--- src/rtl/eth_pkg.sv ---
// Shared Ethernet definitions: framing nibbles, CRC-32 constants and TX state encoding.
package eth_pkg;

  localparam logic [3:0]  PRE_NIBBLE  = 4'h5;
  localparam logic [3:0]  SFD_NIBBLE  = 4'hD;
  localparam logic [31:0] CRC_POLY    = 32'hEDB88320;
  localparam logic [31:0] CRC_INIT    = 32'hFFFFFFFF;
  // Register value left after a frame plus its own FCS has been folded in.
  localparam logic [31:0] CRC_RESIDUE = 32'hDEBB20E3;

  typedef enum logic [2:0] {
    IDLE,
    PREAMBLE,
    DATA,
    PAD,
    FCS,
    IFG
  } tx_state_t;

endpackage

--- src/rtl/mii_mac_tx_if.sv ---
// Byte-stream handshake from the TX buffer into the MAC.
interface mii_mac_tx_if;

  logic [7:0] in_data;
  logic       in_valid;
  logic       in_last;
  logic       in_ready;

  modport master (output in_data, output in_valid, output in_last, input in_ready);
  modport slave  (input in_data, input in_valid, input in_last, output in_ready);

endinterface

--- src/rtl/eth_crc32_d4.sv ---
// Reflected CRC-32 register advanced by one nibble (LSB first) per enabled cycle.
module eth_crc32_d4
  import eth_pkg::*;
(
  input  logic        clk,
  input  logic        rst_n,
  input  logic        init,
  input  logic        en,
  input  logic [3:0]  d,
  output logic [31:0] crc
);

  function automatic logic [31:0] crc_step(input logic [31:0] c, input logic [3:0] nib);
    logic [31:0] r;
    r = c;
    for (int i = 0; i < 4; i++) begin
      r = (r[0] ^ nib[i]) ? ((r >> 1) ^ CRC_POLY) : (r >> 1);
    end
    return r;
  endfunction

  // CRC register: init has priority over a data update.
  always_ff @(posedge clk or negedge rst_n) begin
    if (!rst_n)    crc <= CRC_INIT;
    else if (init) crc <= CRC_INIT;
    else if (en)   crc <= crc_step(crc, d);
  end

endmodule

--- src/rtl/mii_mac_tx.sv ---
// MII transmit MAC: preamble/SFD, data nibbles, zero padding, FCS and inter-frame gap.
module mii_mac_tx
  import eth_pkg::*;
#(
  parameter int MIN_FRAME   = 60,
  parameter int IFG_NIBBLES = 24
) (
  input  logic       clk,
  input  logic       rst_n,
  mii_mac_tx_if.slave src,
  output logic       phy_tx_en,
  output logic [3:0] phy_txd,
  output logic       busy,
  output logic       frame_done,
  output logic       underflow
);

  localparam int CNT_W = (IFG_NIBBLES > 16) ? $clog2(IFG_NIBBLES) + 1 : 5;
  localparam logic [10:0]      MIN_LEN  = 11'(MIN_FRAME);
  localparam logic [CNT_W-1:0] PRE_LAST = CNT_W'(15);
  localparam logic [CNT_W-1:0] FCS_LAST = CNT_W'(7);
  localparam logic [CNT_W-1:0] IFG_LAST = CNT_W'(IFG_NIBBLES - 1);
  // With a zero gap the frame end goes straight back to IDLE.
  localparam tx_state_t AFTER_FRAME = (IFG_NIBBLES == 0) ? IDLE : IFG;

  tx_state_t        state, state_d;
  logic [CNT_W-1:0] cnt, cnt_d;
  logic             hi, hi_d;
  logic [7:0]       byte_q, byte_d;
  logic             last_q, last_d;
  logic [10:0]      bcnt, bcnt_d;
  logic             abort;
  logic             in_ready_q;
  logic             tx_en_d, ready_d, busy_d, done_d, uf_d;
  logic [3:0]       txd_d;
  logic [31:0]      crc;
  logic             crc_init, crc_en;

  function automatic logic [10:0] sat_inc(input logic [10:0] v);
    return (v == 11'h7FF) ? v : v + 11'd1;
  endfunction

  assign src.in_ready = in_ready_q;

  // The CRC tracks the nibble about to go on the wire, so it is complete when FCS starts.
  assign crc_init = (state == IDLE);
  assign crc_en   = (state_d == DATA) || (state_d == PAD);

  eth_crc32_d4 u_crc (
    .clk  (clk),
    .rst_n(rst_n),
    .init (crc_init),
    .en   (crc_en),
    .d    (txd_d),
    .crc  (crc)
  );

  // State, counters and registered outputs.
  always_ff @(posedge clk or negedge rst_n) begin
    if (!rst_n) begin
      state      <= IDLE;
      cnt        <= '0;
      hi         <= 1'b0;
      last_q     <= 1'b0;
      bcnt       <= '0;
      phy_tx_en  <= 1'b0;
      phy_txd    <= '0;
      in_ready_q <= 1'b0;
      busy       <= 1'b0;
      frame_done <= 1'b0;
      underflow  <= 1'b0;
    end else begin
      state      <= state_d;
      cnt        <= cnt_d;
      hi         <= hi_d;
      last_q     <= last_d;
      bcnt       <= bcnt_d;
      phy_tx_en  <= tx_en_d;
      phy_txd    <= txd_d;
      in_ready_q <= ready_d;
      busy       <= busy_d;
      frame_done <= done_d;
      underflow  <= uf_d;
    end
  end

  // Current frame byte; pure data, no reset needed.
  always_ff @(posedge clk) begin
    byte_q <= byte_d;
  end

  // Next-state, nibble phase, byte loading and byte counting.
  always_comb begin
    state_d = state;
    cnt_d   = cnt;
    hi_d    = hi;
    byte_d  = byte_q;
    last_d  = last_q;
    bcnt_d  = bcnt;
    abort   = 1'b0;
    case (state)
      IDLE: begin
        cnt_d  = '0;
        hi_d   = 1'b0;
        bcnt_d = '0;
        if (src.in_valid) state_d = PREAMBLE;
      end
      PREAMBLE: begin
        if (cnt != PRE_LAST) begin
          cnt_d = cnt + CNT_W'(1);
        end else if (src.in_valid) begin
          state_d = DATA;
          hi_d    = 1'b0;
          byte_d  = src.in_data;
          last_d  = src.in_last;
          bcnt_d  = sat_inc(bcnt);
        end else begin
          state_d = AFTER_FRAME;
          cnt_d   = '0;
          abort   = 1'b1;
        end
      end
      DATA: begin
        if (!hi) begin
          hi_d = 1'b1;
        end else if (!last_q) begin
          if (src.in_valid) begin
            hi_d   = 1'b0;
            byte_d = src.in_data;
            last_d = src.in_last;
            bcnt_d = sat_inc(bcnt);
          end else begin
            state_d = AFTER_FRAME;
            cnt_d   = '0;
            abort   = 1'b1;
          end
        end else if (bcnt < MIN_LEN) begin
          state_d = PAD;
          hi_d    = 1'b0;
          bcnt_d  = sat_inc(bcnt);
        end else begin
          state_d = FCS;
          cnt_d   = '0;
        end
      end
      PAD: begin
        if (!hi) begin
          hi_d = 1'b1;
        end else if (bcnt < MIN_LEN) begin
          hi_d   = 1'b0;
          bcnt_d = sat_inc(bcnt);
        end else begin
          state_d = FCS;
          cnt_d   = '0;
        end
      end
      FCS: begin
        if (cnt == FCS_LAST) begin
          state_d = AFTER_FRAME;
          cnt_d   = '0;
        end else begin
          cnt_d = cnt + CNT_W'(1);
        end
      end
      IFG: begin
        if (cnt == IFG_LAST) state_d = IDLE;
        else                 cnt_d   = cnt + CNT_W'(1);
      end
      default: state_d = IDLE;
    endcase
  end

  // Output values for the cycle being entered, registered alongside the state.
  always_comb begin
    tx_en_d = 1'b0;
    txd_d   = 4'h0;
    ready_d = 1'b0;
    busy_d  = (state_d != IDLE);
    done_d  = 1'b0;
    uf_d    = abort;
    case (state_d)
      PREAMBLE: begin
        tx_en_d = 1'b1;
        txd_d   = (cnt_d == PRE_LAST) ? SFD_NIBBLE : PRE_NIBBLE;
        ready_d = (cnt_d == PRE_LAST);
      end
      DATA: begin
        tx_en_d = 1'b1;
        txd_d   = hi_d ? byte_d[7:4] : byte_d[3:0];
        ready_d = hi_d && !last_d;
      end
      PAD: tx_en_d = 1'b1;
      FCS: begin
        tx_en_d = 1'b1;
        txd_d   = ~crc[{cnt_d[2:0], 2'b00} +: 4];
        done_d  = (cnt_d == FCS_LAST);
      end
      default: ;
    endcase
  end

endmodule

--- src/flat_wrapper.sv ---
// flat-port wrapper written by rule: the top's interface ports become plain ports
module mii_mac_tx_flat import eth_pkg::*;
#(
  parameter int MIN_FRAME   = 60,
  parameter int IFG_NIBBLES = 24
)
  (clk, rst_n, phy_tx_en, phy_txd, busy, frame_done, underflow, src_in_data, src_in_valid, src_in_last, src_in_ready);
  mii_mac_tx_if src_i ();
  input  logic clk;
  input  logic rst_n;
  output logic phy_tx_en;
  output logic [3:0] phy_txd;
  output logic busy;
  output logic frame_done;
  output logic underflow;
  input wire logic [$bits(src_i.in_data)-1:0] src_in_data;
  input wire logic [$bits(src_i.in_valid)-1:0] src_in_valid;
  input wire logic [$bits(src_i.in_last)-1:0] src_in_last;
  output wire logic [$bits(src_i.in_ready)-1:0] src_in_ready;
  assign src_i.in_data = src_in_data;
  assign src_i.in_valid = src_in_valid;
  assign src_i.in_last = src_in_last;
  assign src_in_ready = src_i.in_ready;
  mii_mac_tx #(.MIN_FRAME(MIN_FRAME), .IFG_NIBBLES(IFG_NIBBLES)) u_core (.clk(clk), .rst_n(rst_n), .src(src_i), .phy_tx_en(phy_tx_en), .phy_txd(phy_txd), .busy(busy), .frame_done(frame_done), .underflow(underflow));
endmodule
--- config.mk ---
export PLATFORM = asap7
export DESIGN_NAME = mii_mac_tx_flat
export DESIGN_NICKNAME = d
export VERILOG_FILES = /design/src/rtl/eth_pkg.sv /design/src/rtl/mii_mac_tx_if.sv /design/src/rtl/eth_crc32_d4.sv /design/src/rtl/mii_mac_tx.sv /design/src/flat_wrapper.sv
export SDC_FILE = /design/constraint.sdc
export NUM_CORES = 1
export LEC_CHECK = 0
export BUFFER_PORTS_ARGS = -buffer_cell BUFx3_ASAP7_75t_R
export CORE_MARGIN = 1
export CORE_UTILIZATION = 45
export CORNER = BC
export CTS_CLUSTER_SIZE = 12
export DETAILED_ROUTE_END_ITERATION = 12
export PLACE_DENSITY = 0.71
export SLEW_MARGIN = 5
export SYNTH_ARGS = -nofsm -noshare
export SYNTH_HDL_FRONTEND = slang
export SYNTH_SLANG_ARGS = --single-unit
--- constraint.sdc ---
# times in ps, capacitances in fF
create_clock -name clk -period 605 [get_ports clk]
set_input_delay 121 -clock clk [delete_from_list [all_inputs] [get_ports clk]]
set_output_delay 121 -clock clk [all_outputs]
set_load 2 [all_outputs]
==> results.sh, run 1 <==
export IMPL_cap_violations=0
export IMPL_drc=0
export IMPL_die_area_um2=213
export IMPL_utilization_pct=50.3
export IMPL_busiest_layer="M2"
export IMPL_hold_viol=0
export IMPL_use_m4_pct=2.11
export IMPL_fin_crit_sh_pct=79.6
export IMPL_fillCellCount=758
export IMPL_fin_skew_ps=3.90
export IMPL_viasPerCell=7.62
export IMPL_num_io_pins=21
export IMPL_num_rows=46
export IMPL_syn_inst=502
export IMPL_startpoint_type="flop"
export IMPL_synth_seq_area_share_pct=36.8
export IMPL_diodes=0
export IMPL_grt_util_m2_pct=21.3
export IMPL_cts_htree_levels=3
export IMPL_peakVddDrop_mv=4.52
export IMPL_slowest_stage="DFFASRHQNx1"
export IMPL_fmax_mhz=2080
export IMPL_port_buffers=20
export IMPL_seqCellArea_um2=26.2
export IMPL_min_period_ps=481
export IMPL_rsz0062_at_grt="no"
export IMPL_clock_latency_ps=49
export IMPL_drtAntennaViolNets=0
export IMPL_drv_slew=0
export IMPL_postCtsSetupBuffers=0
export IMPL_start_util_pct=45.8
export IMPL_cp_slowest_stage_delay_ps=68
export IMPL_wirelength_mm=1.43
export IMPL_die_y_um=14.6
export IMPL_hold_path_class="flop to flop"
export IMPL_path_clk_slew_ps=17
export IMPL_crit_chain="NOR3x2, AND4x1, OR2x2, AO21x1, OA211x2, AO221x1, AND5x1, OR4x1, XOR2x2, XOR2x2, XNOR2x2, AOI22x1"
export IMPL_status="finished clean"
export IMPL_cts_buffers_inserted=9
export IMPL_tightest_slew_ps=180
export IMPL_hold_path_depth=1
export IMPL_synth_area_um2=71.2
export IMPL_worst_path_max_fanout=12
export IMPL_crit_type="flop to flop"
export IMPL_grt_pass1_wl_mm=2.31
export IMPL_final_hold_worst_slack_ps=38.8
export IMPL_cts_tree="done"
export IMPL_ys_warn_count=1
export IMPL_die_width_um=14.6
export IMPL_gr_total_overflow=0
export IMPL_hpwl_mm=1.04
export IMPL_cp_required_ps=639
export IMPL_m3_usage_pct=16.2
export IMPL_hold_buffers=0
export IMPL_grt_pass1_vias=4467
export IMPL_powerDensity_nw_per_um2=18200
export IMPL_final_layout_size_suffix_gt1_share_pct=25.4
export IMPL_grt_usage_pct=8.45
export IMPL_cts_root_buf="BUFx4"
export IMPL_clock_path_buffers=2
export IMPL_ys_ff_latch=71
export IMPL_slew_headroom_pct=43.8
export IMPL_drt_initial_drc_count=256
export IMPL_setup_ws_ps=124
export IMPL_r2r_cells=12
export IMPL_pre_cts_ws_ps=84.0
export IMPL_multi_input_area_um2=40.6
export IMPL_ys_types=44
export IMPL_cp_arrival_ps=515
export IMPL_postSynthAreaPerCell_um2=0.142
export IMPL_vias=5076
export IMPL_grt_max_degree=64
export IMPL_syn2layout_area_growth_pct=9.76
export IMPL_cts_sinks=71
export IMPL_final_cell_mix="DFFASRHQNx1 (63), TIEHIx1 (63), INVx1 (42), AND3x1 (41), AO21x1 (35)"
export IMPL_cts_resized=0
export IMPL_setup_viol=0
export IMPL_cpMostUsedCell="XOR2x2"
export IMPL_cp_end_kind="flop"
export IMPL_place_congestion=0.585
export IMPL_timing_setup_tns_ps=0
export IMPL_power_leakage_nw=45.7
export IMPL_avgRoutedWirePerCell_um=2.15
export IMPL_core_area_um2=156
export IMPL_dr_pass1_iters=4
export IMPL_nNetsFinal=581
## synth_stat cells, drive strengths merged
library cell	instances	area (um^2)
AND4	8	0.816
DFFHQN	8	2.33
XOR2	13	2.08
NOR3	2	0.452
AO32	7	0.816
DFFASRHQN	63	23.9
AO211	1	0.233
OR3	25	2.20
AOI22	24	3.50
OA222	1	0.175
AO22	3	0.394
AOI221	1	0.204
AOI21	23	2.68
AO33	1	0.146
OA211	12	1.40
OR5	1	0.117
AO21	35	3.06
OAI22	2	0.292
OA21	15	1.53
AND5	6	0.700
AND3	42	3.79
OAI21	17	1.98
AO221	6	0.875
NAND3	2	0.321
NAND2	20	1.75
AOI211	3	0.525
AND2	22	1.98
INV	45	2.03
XNOR2	28	4.59
TIEHI	1	0.0437
BUF	28	2.36
OR2	12	1.05
NOR2	11	0.962
AO31	4	0.933
OR4	10	1.02
## registers in the layout, summed over array words and instances, names as in the netlist
register / cells
u_core.phy_tx_en: 1
u_core.last_q: 1
u_core.frame_done: 1
u_core.cnt: 6
u_core.hi: 1
u_core.src.in_ready: 1
u_core.u_crc.crc: 32
u_core.underflow: 1
u_core.busy: 1
u_core.byte_q: 8
u_core.bcnt: 11
u_core.phy_txd: 4
u_core.state: 3
## cell families (layout without fill, tap and decap cells)
group	count (synthesis)	after routing	share of synthesized area, %
other cells	1	63	0.0614
buf+inv	73	83	6.16
simple gates	161	161	21.3
compound gates	155	155	26.3
xor+xnor	41	41	9.37
flops	71	71	36.8
## worst max-delay path, delay by kind of cell (launching register included)
| family | cells | cell delay (ps) |
|---|---|---|
| AO/OA/AOI/OAI | 4 | 126 |
| XOR/XNOR | 3 | 101 |
| flip-flops | 1 | 68 |
| AND/OR/NAND/NOR | 5 | 164 |
## per-layer routing
metal,wire (um),vias up
M1,-,1859
M2,559,2881
M3,696,322
M4,157,14
M5,18,0
M6,0,0
M7,0,-
## final timing paths
check | startpoint | slack [ps] | endpoint
setup / recovery | u_core.cnt[0] | 124 | u_core.u_crc.crc[27]
setup reg to reg | u_core.cnt[0] | 124 | u_core.u_crc.crc[27]
hold reg to reg | u_core.u_crc.crc[3] | 39 | u_core.u_crc.crc[3]
hold / removal | u_core.u_crc.crc[3] | 39 | u_core.u_crc.crc[3]
min in group asynchronous | rst_n | 103 | u_core.phy_txd[0]
max in group asynchronous | rst_n | 430 | u_core.u_crc.crc[9]
## stage by stage
step / total power, mW / instances / instance area, um^2
after CTS: 1.42 / 666 / 78.2
after floorplan: 1.21 / 564 / 73.9
final: 1.42 / 666 / 78.2
after global routing: 1.47 / 666 / 78.2
after global placement: 1.27 / 650 / 76.2
after detailed placement: 1.28 / 650 / 76.2
## layout make-up
cell class	instances	share of cell area, %
Clock buffer	13	2.22
Clock inverter	3	0.336
Inverter	45	2.59
Multi-Input combinational cell	357	51.9
Sequential cell	71	33.5
Tap cell	92	3.43
Tie cell	63	3.52
Timing Repair Buffer	22	2.46
## power breakdown
| part | total, mW | leakage, nW | internal (mW) | switching (mW) |
|---|---|---|---|---|
| Clock | 0.142 | 1.64 | 0.0755 | 0.0665 |
| Combinational | 0.975 | 35.6 | 0.488 | 0.487 |
| Sequential | 0.307 | 8.47 | 0.242 | 0.0651 |
Power figures use the tool's default switching activity.
==> inputs of run 2 (changes only) <==
--- a/config.mk
+++ b/config.mk
@@ -11,7 +11,7 @@
 export CORNER = BC
 export CTS_CLUSTER_SIZE = 12
 export DETAILED_ROUTE_END_ITERATION = 12
-export PLACE_DENSITY = 0.71
+export PLACE_DENSITY = 0.74
 export SLEW_MARGIN = 5
 export SYNTH_ARGS = -nofsm -noshare
 export SYNTH_HDL_FRONTEND = slang
==> constraint.sdc (replaced) <==
# times in ps, capacitances in fF
create_clock -name clk -period 385 [get_ports clk]
set_input_delay 77 -clock clk [delete_from_list [all_inputs] [get_ports clk]]
set_output_delay 77 -clock clk [all_outputs]
set_load 2 [all_outputs]
==> run 2 against run 1 <==
The flow now finishes with violations (setup timing). Clock power grew 24%. Largest cell class unchanged. Die area unchanged. Critical path depth is 3 higher. Combinational power is 88% higher. Flip-flop and latch count is the same. Wire length rose by 6.5%. Design area is 9.5% higher. Critical endpoint is now u_core.u_crc.crc[22]. Worst hold slack better by 0.12 ps. Highest routed layer unchanged.
==> results.sh, run 2 (synthesis results as in run 1) <==
export IMPL_cts_htree_levels=3
export IMPL_cap_violations=0
export IMPL_final_layout_size_suffix_gt1_share_pct=35.5
export IMPL_hold_path_class="flop to flop"
export IMPL_violations="setup timing"
export IMPL_largest_reg_flops=32
export IMPL_grt_util_m2_pct=21.1
export IMPL_drtAntennaViolNets=0
export IMPL_worst_path_max_fanout=8
export IMPL_crit_chain="BUFx3, OR3x1, OR3x1, OAI21x1, AO21x2, BUFx6f, AND2x4, INVx4, OR4x1, AND5x1, OR3x2, XOR2x2, XNOR2x1, XNOR2x2, AOI22x1"
export IMPL_hold_buffers=0
export IMPL_final_common_cell="BUFx3"
export IMPL_cts_buffers_inserted=9
export IMPL_cts_sinks=71
export IMPL_crit_type="flop to flop"
export IMPL_clock_latency_ps=49
export IMPL_cp_num_buf_inv=3
export IMPL_stdcell_count=748
export IMPL_setup_viol=6
export IMPL_wirelength_mm=1.52
export IMPL_setup_ws_ps=-3.64
export IMPL_start_util_pct=45.8
export IMPL_die_width_um=14.6
export IMPL_drt_initial_drc_count=163
export IMPL_power_leakage_nw=55.3
export IMPL_tightest_slew_ps=185
export IMPL_cp_end_kind="flop"
export IMPL_num_rows=46
export IMPL_final_cell_mix="BUFx3 (92), DFFASRHQNx1 (63), TIEHIx1 (63), INVx1 (42), AND3x1 (40)"
export IMPL_grt_pass1_wl_mm=2.47
export IMPL_min_period_ps=389
export IMPL_cpMostUsedCell="OR3x1"
export IMPL_die_y_um=14.6
export IMPL_slowest_stage="DFFASRHQNx1"
export IMPL_multi_input_area_um2=40.7
export IMPL_cp_arrival_ps=422
export IMPL_top_register="u_core.u_crc.crc"
export IMPL_powerDensity_nw_per_um2=28800
export IMPL_avgRoutedWirePerCell_um=2.04
export IMPL_hold_viol=0
export IMPL_rsz0062_at_grt="yes"
export IMPL_totalPowerFinal_mw=2.47
export IMPL_dr_pass1_iters=4
export IMPL_reg_top3="u_core.u_crc.crc (32), u_core.bcnt (11), u_core.byte_q (8)"
export IMPL_gr_total_overflow=0
export IMPL_grt_pass1_vias=4945
export IMPL_startpoint_type="flop"
export IMPL_place_area_um2=82.9
export IMPL_hpwl_mm=1.16
export IMPL_fmax_mhz=2570
export IMPL_crit_family="simple AND/OR/NAND/NOR gates"
export IMPL_grt_max_degree=64
export IMPL_cp_required_ps=418
export IMPL_seqCellArea_um2=26.2
export IMPL_vias=5481
export IMPL_drc=0
export IMPL_path_clk_slew_ps=19
export IMPL_status="finished with violations"
export IMPL_cp_slowest_stage_delay_ps=57
export IMPL_cts_root_buf="BUFx4"
export IMPL_port_buffers=20
export IMPL_viasPerCell=7.33
export IMPL_use_m4_pct=1.65
export IMPL_m3_usage_pct=18.6
export IMPL_syn2layout_area_growth_pct=20.2
export IMPL_fillCellCount=801
export IMPL_timing_setup_tns_ps=-13.3
export IMPL_diodes=0
export IMPL_final_area_um2=85.6
export IMPL_clock_path_buffers=2
export IMPL_peakVddDrop_mv=8.32
export IMPL_nNetsFinal=663
export IMPL_cts_tree="done"
export IMPL_core_area_um2=156
export IMPL_drv_slew=0
export IMPL_grt_usage_pct=8.98
export IMPL_busiest_layer="M2"
export IMPL_fin_crit_sh_pct=101
export IMPL_place_congestion=0.583
export IMPL_num_io_pins=21
export IMPL_place_inst=719
export IMPL_slew_headroom_pct=42.0
export IMPL_fin_skew_ps=4.34
export IMPL_die_area_um2=213
[run 2: where the power goes]
group | switching, mW | internal, mW
Combinational | 0.839 | 0.990
Clock | 0.106 | 0.0700
Sequential | 0.0835 | 0.380
[run 2: timing repair]
action,CTS,global route
resized for setup,5,2
pin swaps,5,7
endpoints found under the hold margin,0,0
setup buffers,8,5
endpoints found under the setup margin,14,14
[run 2: per-stage QoR]
step | setup WS (ps) | hold WS, ps | util, %
finish | -3.64 | 39.0 | 55.0
global placement | -7.75 | 38.2 | 53.3
CTS | 0.750 | 38.5 | 54.7
detailed placement | -9.88 | 38.4 | 53.3
global route | -8.59 | 38.0 | 55.0
floorplan | -9.54 | 37.2 | -
[run 2: worst paths after layout]
check	endpoint	startpoint	slack, ps	cells past startpoint
setup / recovery	u_core.u_crc.crc[22]	u_core.cnt[1]	-4	15
hold reg to reg	u_core.u_crc.crc[16]	u_core.u_crc.crc[16]	39	1
hold / removal	u_core.u_crc.crc[16]	u_core.u_crc.crc[16]	39	1
setup reg to reg	u_core.u_crc.crc[22]	u_core.cnt[1]	-4	15
max in group asynchronous	u_core.u_crc.crc[6]	rst_n	249	1
min in group asynchronous	u_core.bcnt[3]	rst_n	51	1
[run 2: layout make-up]
class	count	area share [%]
clock inverters	5	0.477
clock buffers	11	1.24
multi-input cells	357	47.5
repair buffers	104	11.4
well taps	92	3.13
flip-flops and latches	71	30.6
inverters	45	2.40
tie cells	63	3.22
[run 2: layer usage]
| layer | part of all wire (%) | wire length, um |
|---|---|---|
| M7 | 0 | 0 |
| M6 | 0 | 0 |
| M5 | 1.8 | 27 |
| M4 | 9.8 | 150 |
| M3 | 52 | 785 |
| M2 | 37 | 560 |
==> inputs of run 3 (changes only) <==
--- a/config.mk
+++ b/config.mk
@@ -6,6 +6,7 @@
 export NUM_CORES = 1
 export LEC_CHECK = 0
 export BUFFER_PORTS_ARGS = -buffer_cell BUFx3_ASAP7_75t_R
+export CAP_MARGIN = 10
 export CORE_MARGIN = 1
 export CORE_UTILIZATION = 45
 export CORNER = BC
==> constraint.sdc (replaced) <==
# times in ps, capacitances in fF
create_clock -name clk -period 310 [get_ports clk]
set_input_delay 62 -clock clk [delete_from_list [all_inputs] [get_ports clk]]
set_output_delay 62 -clock clk [all_outputs]
set_load 2 [all_outputs]
==> run 3 against run 2 <==
Register-to-register slack got worse by 65 ps. Clock power grew 46%. Cell count rose by 8.4%. Sequential share of layout area down 2.2 points. Die area did not move. Sequential power rose by 24%. Design area grew 7.7%. Worst hold slack got worse by 14 ps. The run still ends with setup timing unresolved. Highest routed layer unchanged.
==> results.sh, run 3 (synthesis results as in run 1) <==
export IMPL_min_period_ps=378
export IMPL_reg_top3="u_core.u_crc.crc (32), u_core.bcnt (11), u_core.byte_q (8)"
export IMPL_avgRoutedWirePerCell_um=2.05
export IMPL_viasPerCell=7.25
export IMPL_slew_headroom_pct=42.4
export IMPL_cts_sinks=71
export IMPL_crit_chain="BUFx3, OR3x1, OR3x1, OAI21x1, AO21x2, BUFx6f, BUFx3, AOI22x1, AO221x1, AND4x1, OR3x2, XOR2x2, XOR2x2, XNOR2x2, AOI22x1"
export IMPL_grt_pass1_vias=5353
export IMPL_power_leakage_nw=63.1
export IMPL_m4_length_um=192
export IMPL_violations="setup timing"
export IMPL_peakVddDrop_mv=10.9
export IMPL_hold_viol=0
export IMPL_cp_slowest_stage_delay_ps=53
export IMPL_timing_setup_tns_ps=-1544
export IMPL_gr_total_overflow=0
export IMPL_cp_required_ps=345
export IMPL_tightest_slew_ps=184
export IMPL_cp_arrival_ps=413
export IMPL_cts_htree_levels=3
export IMPL_cap_violations=0
export IMPL_cp_num_buf_inv=3
export IMPL_final_hold_worst_slack_ps=24.5
export IMPL_rsz0062_at_grt="yes"
export IMPL_port_buffers=20
export IMPL_vias=5881
export IMPL_routed_top_layer="M5"
export IMPL_largest_reg_flops=32
export IMPL_wl_m2_um=587
export IMPL_final_layout_size_suffix_gt1_share_pct=41.6
export IMPL_grt_usage_pct=9.67
export IMPL_setup_ws_ps=-68.2
export IMPL_wirelength_mm=1.66
export IMPL_fmax_mhz=2640
export IMPL_crit_type="flop to flop"
export IMPL_fin_crit_sh_pct=122
export IMPL_setup_viol=28
export IMPL_rrSetupSlack_ps=-68
export IMPL_place_congestion=0.596
export IMPL_place_area_um2=86.5
export IMPL_hpwl_mm=1.21
export IMPL_core_area_um2=156
export IMPL_fin_skew_ps=3.64
export IMPL_multi_input_area_um2=41.1
export IMPL_drc=0
export IMPL_hold_path_class="input pin to asynchronous set/reset pin"
export IMPL_die_y_um=14.6
export IMPL_seqCellArea_um2=26.2
export IMPL_drt_initial_drc_count=159
export IMPL_path_clk_slew_ps=18
export IMPL_status="finished with violations"
export IMPL_drv_slew=0
export IMPL_final_area_um2=92.2
export IMPL_dr_pass1_iters=4
export IMPL_diodes=0
export IMPL_grt_max_degree=49
export IMPL_r2r_start="u_core.cnt[1]"
export IMPL_startpoint_type="flop"
export IMPL_crit_family="simple AND/OR/NAND/NOR gates"
export IMPL_cts_tree="done"
export IMPL_nNetsFinal=726
export IMPL_final_cell_mix="BUFx3 (150), DFFASRHQNx1 (63), TIEHIx1 (63), INVx1 (42), AND3x1 (40)"
export IMPL_dr_wl_m3_um=857
export IMPL_num_io_pins=21
export IMPL_final_common_cell="BUFx3"
export IMPL_slowest_stage="DFFASRHQNx1"
export IMPL_cp_end_kind="flop"
export IMPL_cts_buffers_inserted=9
export IMPL_crit_start="u_core.cnt[1]"
export IMPL_clock_latency_ps=49
export IMPL_clock_path_buffers=2
export IMPL_die_width_um=14.6
export IMPL_die_area_um2=213
export IMPL_powerDensity_nw_per_um2=37100
export IMPL_top_register="u_core.u_crc.crc"
export IMPL_regToRegEndpoint="u_core.u_crc.crc[21]"
export IMPL_cts_root_buf="BUFx4"
export IMPL_worst_path_max_fanout=8
export IMPL_start_util_pct=45.8
export IMPL_syn2layout_area_growth_pct=29.4
export IMPL_fillCellCount=721
export IMPL_pre_cts_ws_ps=-71.3
export IMPL_drtAntennaViolNets=0
export IMPL_grt_pass1_wl_mm=2.66
export IMPL_num_rows=46
export IMPL_r2r_cells=15
run 3: changes by cell type in the layout (fill, tap and decap cells not counted):
cell    delta
AND5x2     +2
AO21x2     +1
INVx3      -2
AO21x1     -1
AND2x4     +1
AND2x2     -1
BUFx6f     +5
AND5x1     -2
BUFx12     +2
INVx4      +1
BUFx2      -1
BUFx3     +58
run 3: metrics by stage:
stage                     total power, mW  std cells  utilization (%)
after detailed placement             2.92        761             55.6
after CTS                            3.28        800             58.5
final                                3.42        811             59.3
after floorplan                      2.38        564                -
after global placement               2.89        761             55.6
after global routing                 3.51        811             59.3
run 3: power breakdown:
part | switching [mW] | total (mW) | internal [mW] | leakage (nW)
Clock | 0.132 | 0.257 | 0.124 | 1.43
Sequential | 0.104 | 0.575 | 0.472 | 8.47
Combinational | 1.13 | 2.59 | 1.46 | 53.2
run 3: how the worst max path moves through the flow:
stage	cells past startpoint	end	slack [ps]
floorplan	15	u_core.u_crc.crc[21]	-84
global placement	13	u_core.u_crc.crc[27]	-68
detailed placement	15	u_core.u_crc.crc[7]	-71
CTS	15	u_core.u_crc.crc[18]	-61
global route	15	u_core.u_crc.crc[18]	-75
finish	15	u_core.u_crc.crc[21]	-68
run 3: layout make-up:
cell class	instances	share of cell area, %
clock buffer	12	1.58
clock inverter	4	0.364
inverter	45	2.25
multi-input combinational	357	44.6
sequential	71	28.4
tap	92	2.91
tie	63	2.99
timing repair buffer	167	16.9
run 3: routing by layer:
metal	GRT usage (%)	vias up
M1	-	2153
M2	22.4	3280
M3	20.2	416
M4	2.51	32
M5	1.87	0
M6	0	0
M7	0	-
run 3: repair_timing:
item,4_1_cts,5_1_grt
hold buffers,0,0
gates resized for setup,15,4
endpoints found under the setup margin,28,29
setup buffers,23,12
pin swaps,33,17
